===== src/rtl/rowbias_bank_pkg.sv =====
// rtl/rowbias_bank_pkg.sv - shared types, widths and helpers for the row bias bank
package rowbias_pkg;

  // Default grid edge length; sets both pool size and row count unless overridden.
  localparam int GRID_LEN = 4;

  // Index width that never collapses to zero bits for degenerate sizes.
  function automatic int clog2_min1(input int n);
    return (n > 1) ? $clog2(n) : 1;
  endfunction

  localparam int IDX_W = clog2_min1(GRID_LEN);
  localparam int ROW_W = clog2_min1(GRID_LEN);

  // Shuffle sequencer states, one-hot encoded.
  typedef enum logic [3:0] {
    ST_INIT    = 4'b0001,
    ST_SWAP_RD = 4'b0010,
    ST_SWAP_WR = 4'b0100,
    ST_READY   = 4'b1000
  } state_t;

  // One-hot value with bit i set; callers truncate to their pool width.
  function automatic logic [31:0] onehot(input int unsigned i);
    return 32'd1 << i;
  endfunction

endpackage


===== src/rtl/rowbias_bank_if.sv =====
// rtl/rowbias_bank_if.sv - solver-facing lookup and shuffle-control bundle
interface rowbias_bank_if
  import rowbias_pkg::*;
#(
  parameter int WIDTH      = GRID_LEN,
  parameter int NUM_ROWS   = GRID_LEN,
  parameter int RAND_WIDTH = 16
);

  logic [RAND_WIDTH-1:0]            random;
  logic                             reshuffle;
  logic                             ready;
  logic [NUM_ROWS-1:0]              update;
  logic [NUM_ROWS-1:0][WIDTH-1:0]   rqindex;
  logic [NUM_ROWS-1:0][WIDTH-1:0]   valtotry;

  // Solver / random source side.
  modport master (
    output random, reshuffle, update, rqindex,
    input  ready, valtotry
  );

  // Bias bank side.
  modport slave (
    input  random, reshuffle, update, rqindex,
    output ready, valtotry
  );

endinterface


===== src/rtl/rowbias_bank_lsb_arbiter.sv =====
// rtl/rowbias_bank_lsb_arbiter.sv - combinational lowest-set-bit filter
module lsb_arbiter #(
  parameter int WIDTH = 4
) (
  input  logic [WIDTH-1:0] i_req,
  output logic [WIDTH-1:0] o_grant
);

  // Two's-complement trick isolates the lowest set bit; zero request gives zero grant.
  assign o_grant = i_req & (~i_req + WIDTH'(1));

endmodule


===== src/rtl/rowbias_bank.sv =====
// rtl/rowbias_bank.sv - per-row shuffled one-hot pools with registered lookups
module rowbias_bank
  import rowbias_pkg::*;
#(
  parameter int WIDTH      = GRID_LEN,
  parameter int NUM_ROWS   = GRID_LEN,
  parameter int RAND_WIDTH = 16
) (
  input  logic          clock,
  input  logic          reset,
  rowbias_bank_if.slave bus
);

  localparam int L_IDX_W = clog2_min1(WIDTH);
  localparam int L_ROW_W = clog2_min1(NUM_ROWS);
  localparam logic [L_IDX_W-1:0] LAST_I   = L_IDX_W'(WIDTH - 1);
  localparam logic [L_ROW_W-1:0] LAST_ROW = L_ROW_W'(NUM_ROWS - 1);

  state_t                                   r_state;
  logic [L_ROW_W-1:0]                       r_row;
  logic [L_IDX_W-1:0]                       r_i;
  logic [L_IDX_W-1:0]                       r_j;
  logic [WIDTH-1:0]                         r_temp;
  logic                                     r_ready;
  logic [NUM_ROWS-1:0][WIDTH-1:0][WIDTH-1:0] r_pool;
  logic [NUM_ROWS-1:0][WIDTH-1:0]           r_valtotry;

  logic [RAND_WIDTH-1:0]                    w_div;
  logic [L_IDX_W-1:0]                       w_j;
  logic [WIDTH-1:0]                         w_new;
  logic [WIDTH-1:0]                         w_grant [NUM_ROWS];
  logic [NUM_ROWS-1:0][WIDTH-1:0]           w_sel;

  // Swap partner j is drawn uniformly-ish from 0..i; modulo bias is tolerated.
  assign w_div = RAND_WIDTH'(r_i) + RAND_WIDTH'(1);
  assign w_j   = L_IDX_W'(bus.random % w_div);
  assign w_new = WIDTH'(onehot(32'(r_i)));

  assign bus.ready    = r_ready;
  assign bus.valtotry = r_valtotry;

  // One lowest-set-bit filter per row turns a loose index into a clean one-hot select.
  for (genvar g = 0; g < NUM_ROWS; g++) begin : g_row
    lsb_arbiter #(.WIDTH(WIDTH)) u_arb (
      .i_req   (bus.rqindex[g]),
      .o_grant (w_grant[g])
    );
  end

  // AND-OR mux of each row's pool by its grant; no grant reads as the zero code.
  always_comb begin
    w_sel = '0;
    for (int r = 0; r < NUM_ROWS; r++) begin
      for (int k = 0; k < WIDTH; k++) begin
        if (w_grant[r][k]) begin
          w_sel[r] = w_sel[r] | r_pool[r][k];
        end
      end
    end
  end

  // Inside-out Fisher-Yates sequencer: the only writer of the pool array.
  always_ff @(posedge clock or negedge reset) begin
    if (!reset) begin
      r_state <= ST_INIT;
      r_row   <= '0;
      r_i     <= '0;
      r_j     <= '0;
      r_temp  <= '0;
      r_ready <= 1'b0;
      r_pool  <= '0;
    end else if (bus.reshuffle) begin
      r_state <= ST_INIT;
      r_ready <= 1'b0;
    end else begin
      case (r_state)
        ST_INIT: begin
          r_row   <= '0;
          r_i     <= '0;
          r_ready <= 1'b0;
          r_state <= ST_SWAP_RD;
        end
        ST_SWAP_RD: begin
          r_j <= w_j;
          if (w_j != r_i) begin
            r_temp <= r_pool[r_row][w_j];
          end
          r_state <= ST_SWAP_WR;
        end
        ST_SWAP_WR: begin
          if (r_j != r_i) begin
            r_pool[r_row][r_i] <= r_temp;
          end
          r_pool[r_row][r_j] <= w_new;
          if (r_i == LAST_I) begin
            r_i <= '0;
            if (r_row == LAST_ROW) begin
              r_ready <= 1'b1;
              r_state <= ST_READY;
            end else begin
              r_row   <= r_row + L_ROW_W'(1);
              r_state <= ST_SWAP_RD;
            end
          end else begin
            r_i     <= r_i + L_IDX_W'(1);
            r_state <= ST_SWAP_RD;
          end
        end
        ST_READY: begin
          r_ready <= 1'b1;
        end
        default: begin
          r_ready <= 1'b0;
          r_state <= ST_INIT;
        end
      endcase
    end
  end

  // Per-row registered lookup; outside READY a strobe returns the no-value code.
  always_ff @(posedge clock or negedge reset) begin
    if (!reset) begin
      r_valtotry <= '0;
    end else begin
      for (int r = 0; r < NUM_ROWS; r++) begin
        if (bus.update[r]) begin
          r_valtotry[r] <= (r_state == ST_READY) ? w_sel[r] : '0;
        end
      end
    end
  end

endmodule


===== src/flat_wrapper.sv =====
// flat-port wrapper written by rule: the top's interface ports become plain ports
module rowbias_bank_flat import rowbias_pkg::*;
#(
  parameter int WIDTH      = GRID_LEN,
  parameter int NUM_ROWS   = GRID_LEN,
  parameter int RAND_WIDTH = 16
)
  (clock, reset, bus_random, bus_reshuffle, bus_update, bus_rqindex, bus_ready, bus_valtotry);
  rowbias_bank_if #(.WIDTH(WIDTH), .NUM_ROWS(NUM_ROWS), .RAND_WIDTH(RAND_WIDTH)) bus_i ();
  input  logic clock;
  input  logic reset;
  input wire logic [$bits(bus_i.random)-1:0] bus_random;
  input wire logic [$bits(bus_i.reshuffle)-1:0] bus_reshuffle;
  input wire logic [$bits(bus_i.update)-1:0] bus_update;
  input wire logic [$bits(bus_i.rqindex)-1:0] bus_rqindex;
  output wire logic [$bits(bus_i.ready)-1:0] bus_ready;
  output wire logic [$bits(bus_i.valtotry)-1:0] bus_valtotry;
  assign bus_i.random = bus_random;
  assign bus_i.reshuffle = bus_reshuffle;
  assign bus_i.update = bus_update;
  assign bus_i.rqindex = bus_rqindex;
  assign bus_ready = bus_i.ready;
  assign bus_valtotry = bus_i.valtotry;
  rowbias_bank #(.WIDTH(WIDTH), .NUM_ROWS(NUM_ROWS), .RAND_WIDTH(RAND_WIDTH)) u_core (.clock(clock), .reset(reset), .bus(bus_i));
endmodule

===== config.mk =====
export PLATFORM = ihp-sg13g2
export DESIGN_NAME = rowbias_bank_flat
export DESIGN_NICKNAME = d
export VERILOG_FILES = /design/src/rtl/rowbias_bank_pkg.sv /design/src/rtl/rowbias_bank_if.sv /design/src/rtl/rowbias_bank_lsb_arbiter.sv /design/src/rtl/rowbias_bank.sv /design/src/flat_wrapper.sv
export SDC_FILE = /design/constraint.sdc
export NUM_CORES = 1
export LEC_CHECK = 0
export BUFFER_PORTS_ARGS = -buffer_cell sg13g2_buf_2
export CORE_ASPECT_RATIO = 0.9
export CORE_UTILIZATION = 62
export CTS_BUF_LIST = sg13g2_buf_4 sg13g2_buf_8 sg13g2_buf_16
export CTS_CLUSTER_DIAMETER = 40
export DETAILED_ROUTE_END_ITERATION = 10
export PLACE_DENSITY_LB_ADDON = 0.15
export REMOVE_ABC_BUFFERS = 1
export SLEW_MARGIN = 20
export SYNTH_ARGS = -nofsm -noshare
export SYNTH_HDL_FRONTEND = slang
export SYNTH_SLANG_ARGS = --single-unit

===== constraint.sdc =====
create_clock -name clock -period 5.6 [get_ports clock]
set_clock_uncertainty 0.2 [all_clocks]
set_input_delay 1.12 -clock clock [delete_from_list [all_inputs] [get_ports clock]]
set_output_delay 1.12 -clock clock [all_outputs]
set_load 0.01 [all_outputs]

==> metrics <==
number of clock sinks 95; largest net degree at the start of global routing 17; fin cells 929; DR WL Metal3 14,300 µm; final critical path time including I/O delays and setup 5240 ps; CTS max path bufs 2; P_leak 0.517 µW; Worst-Margin Slew 573 ps; placed wire-length estimate 23,800 µm; R2R Path End u_core.r_temp[1]; Fin Setup TNS 0 ps; Seq/Total Area, Yosys 35.5%; vias post-DR 7,090; postcts setup bufs 0; nets 969; vias per cell 7.63; Total GRT Usage 12.1%; Final setup viols 0; Die Y-Extent 173 µm; Die Wd 188 µm; 1st-pass router iterations 5; routed len/inst 32.4 µm; number of I/O pins 56; Top delay family on crit path simple AND/OR/NAND/NOR gates; share of cells above drive strength 1 8.72%; antenna-violating nets left 0; placed cells 911; Initial Util 63.0%; clock-pin slew on the worst setup and hold paths 30 ps; Well Taps 0; final antenna diode count 0; Peak Freq 191 MHz; Final Max Slew Viols 0; CP endpoint u_core.r_temp[1]; vias in the first global route 6,726; Metal4 routed WL 1670 µm; Overflow after GRT 0; overall power 1760 µW; Worst path max stage delay 370 ps; DRT Metal2 WL 14,200 µm; Crit Path Class in2reg; crit path DAT 5220 ps; Worst VDD drop 5.73 mV; R2R depth 18; WP buf/inv 5; # rows 36; Syn Inst Count 881; maxcap violations 0; CTS root buffer buf_8; worst skew pair latency 300 ps; Fin. Hold Viols 0; final WL 30,100 µm; post-synth design cell area 13,100 µm²; CTS tree built; Most Frequent Cell on Critical Path a221oi_1; fin util 65.9%; Mapped Avg Cell Area 14.9 µm²; count of different cell masters after synthesis 37; critical path depth 20; pins over their fanout limit 1; RSZ-0062 raised after global routing false; Critical Path, Cell by Cell buf_2, buf_1, inv_1, nor4_2, or4_1, buf_1, o21ai_1, a221oi_1, or3_1, and2_1, a21oi_1, a221oi_1, or4_1, nand4_1, a221oi_1, nand4_1, a221oi_1, buf_1, mux4_1, mux2_1; Slew HR 77.1%; CTS H-tree lvls 4; hold_ws 88.7 ps; Yosys warnings 1; CP startpoint kind primary input; failing checks fanout limit; Req. time, crit path 5580 ps; PwrDens 128 nW/µm²; CTS Hold Bufs 0; top routing layer used Metal5; CP startpoint bus_random[13]; detailed-route DRC error count 0; post-CTS resize count 0; FF-to-FF Start u_core.r_i[0]; IO Port Bufs 55; Core Area 20,800 µm²; TritonCTS buffer count 17; Layout area overhead 4.64%; Yosys reg bits 95; r2r setup slk 1130 ps; GP Congestion 0.533; initial DRC count 612; Post-synth top flop dfrbpq_1; status complete, but fails checks; Tcrit/Tclk final 93.6%; global-route wire length before repair 46,100 µm; CP max FO 8; CP max stage cell a221oi_1; die area 32,600 µm²; Setup crit end kind flip-flop; worst min-delay path class reg2reg; initial antenna violation count 0
==> cells in the final DEF, fill, tap and decap left out, types with 18 or more instances in the layout <==
cell	instances
nor2_1	80
a221oi_1	25
dfrbpq_1	95
a21oi_1	87
mux4_1	20
buf_1	71
nand2_1	69
o21ai_1	92
inv_1	22
and2_1	24
nand2b_1	35
nand3_1	20
a22oi_1	46
buf_2	55
mux2_1	26
nor2b_1	33
nand4_1	18
==> tightest hold or removal path, cell delays in order, from the launching register on <==
cell and delay [ps]:
dfrbpq_1 180, nand2b_1 40, o21ai_1 40
==> cell usage after synthesis, types with 17 or more instances <==
| cell | number | area share [%] |
|---|---|---|
| nand3_1 | 20 | 1.4 |
| dfrbpq_1 | 95 | 35 |
| buf_1 | 51 | 2.8 |
| nor2_1 | 80 | 4.4 |
| buf_4 | 33 | 3.6 |
| a221oi_1 | 25 | 2.8 |
| a22oi_1 | 46 | 3.8 |
| nor3_1 | 17 | 1.2 |
| a21oi_1 | 87 | 6.0 |
| nand2b_1 | 35 | 2.4 |
| mux2_1 | 26 | 3.6 |
| nand4_1 | 18 | 1.5 |
| and2_1 | 24 | 1.7 |
| nor2b_1 | 33 | 2.3 |
| mux4_1 | 20 | 5.8 |
| nand2_1 | 69 | 3.8 |
| inv_1 | 21 | 0.87 |
| o21ai_1 | 92 | 6.4 |
==> cell type report <==
cell class | instances | area, µm²
repair buffers | 126 | 1010
fillers | 1053 | 7100
multi-input cells | 667 | 7180
inverters | 23 | 132
clock inverters | 1 | 5.44
flip-flops and latches | 95 | 4650
clock buffers | 17 | 749
==> logic make-up after synthesis <==
family / Yosys count / share of synthesized area [%]
simple gates: 353 / 24.5
buf+inv: 119 / 9.84
xor+xnor: 7 / 0.774
mux: 46 / 9.40
flops: 95 / 35.5
compound gates: 261 / 20.0
==> per-layer routing <==
layer / track usage, % / vias up
Metal1: - / 3356
Metal3: 20.2 / 369
Metal2: 28.8 / 3359
Metal4: 0.286 / 6
Metal5: 0 / -
==> power by group <==
group	internal, µW	total (µW)	switching, µW
logic	68.0	190	122
clock network	428	641	212
registers	923	930	7.27
total	1420	1760	342
==> stage by stage <==
stage	setup WS, ps	area (µm²)
CTS	497	13700
detailed placement	197	13000
global placement	482	13000
floorplan	507	12000
finish	357	13700
global route	145	13700
==> sequential cells by signal, indices dropped and copies added, names as in the netlist <==
register and flops:
u_core.r_row 2, u_core.r_i 2, u_core.r_temp 4, u_core.bus.ready 1, u_core.bus.valtotry 16, u_core.r_state 4
u_core.r_pool 64, u_core.r_j 2
==> worst min path at each step <==
stage                                       start                      end  slack, ps  cells after the start
after global placement     u_core.bus.valtotry[8]   u_core.bus.valtotry[8]         80                      2
after floorplan                 u_core.r_pool[37]        u_core.r_pool[37]         70                      2
after global routing      u_core.bus.valtotry[12]  u_core.bus.valtotry[12]        110                      2
after detailed placement   u_core.bus.valtotry[6]   u_core.bus.valtotry[6]         80                      2
final                      u_core.bus.valtotry[5]   u_core.bus.valtotry[5]         90                      2
after CTS                 u_core.bus.valtotry[12]  u_core.bus.valtotry[12]         90                      2
(Power assumes the default switching activity.)
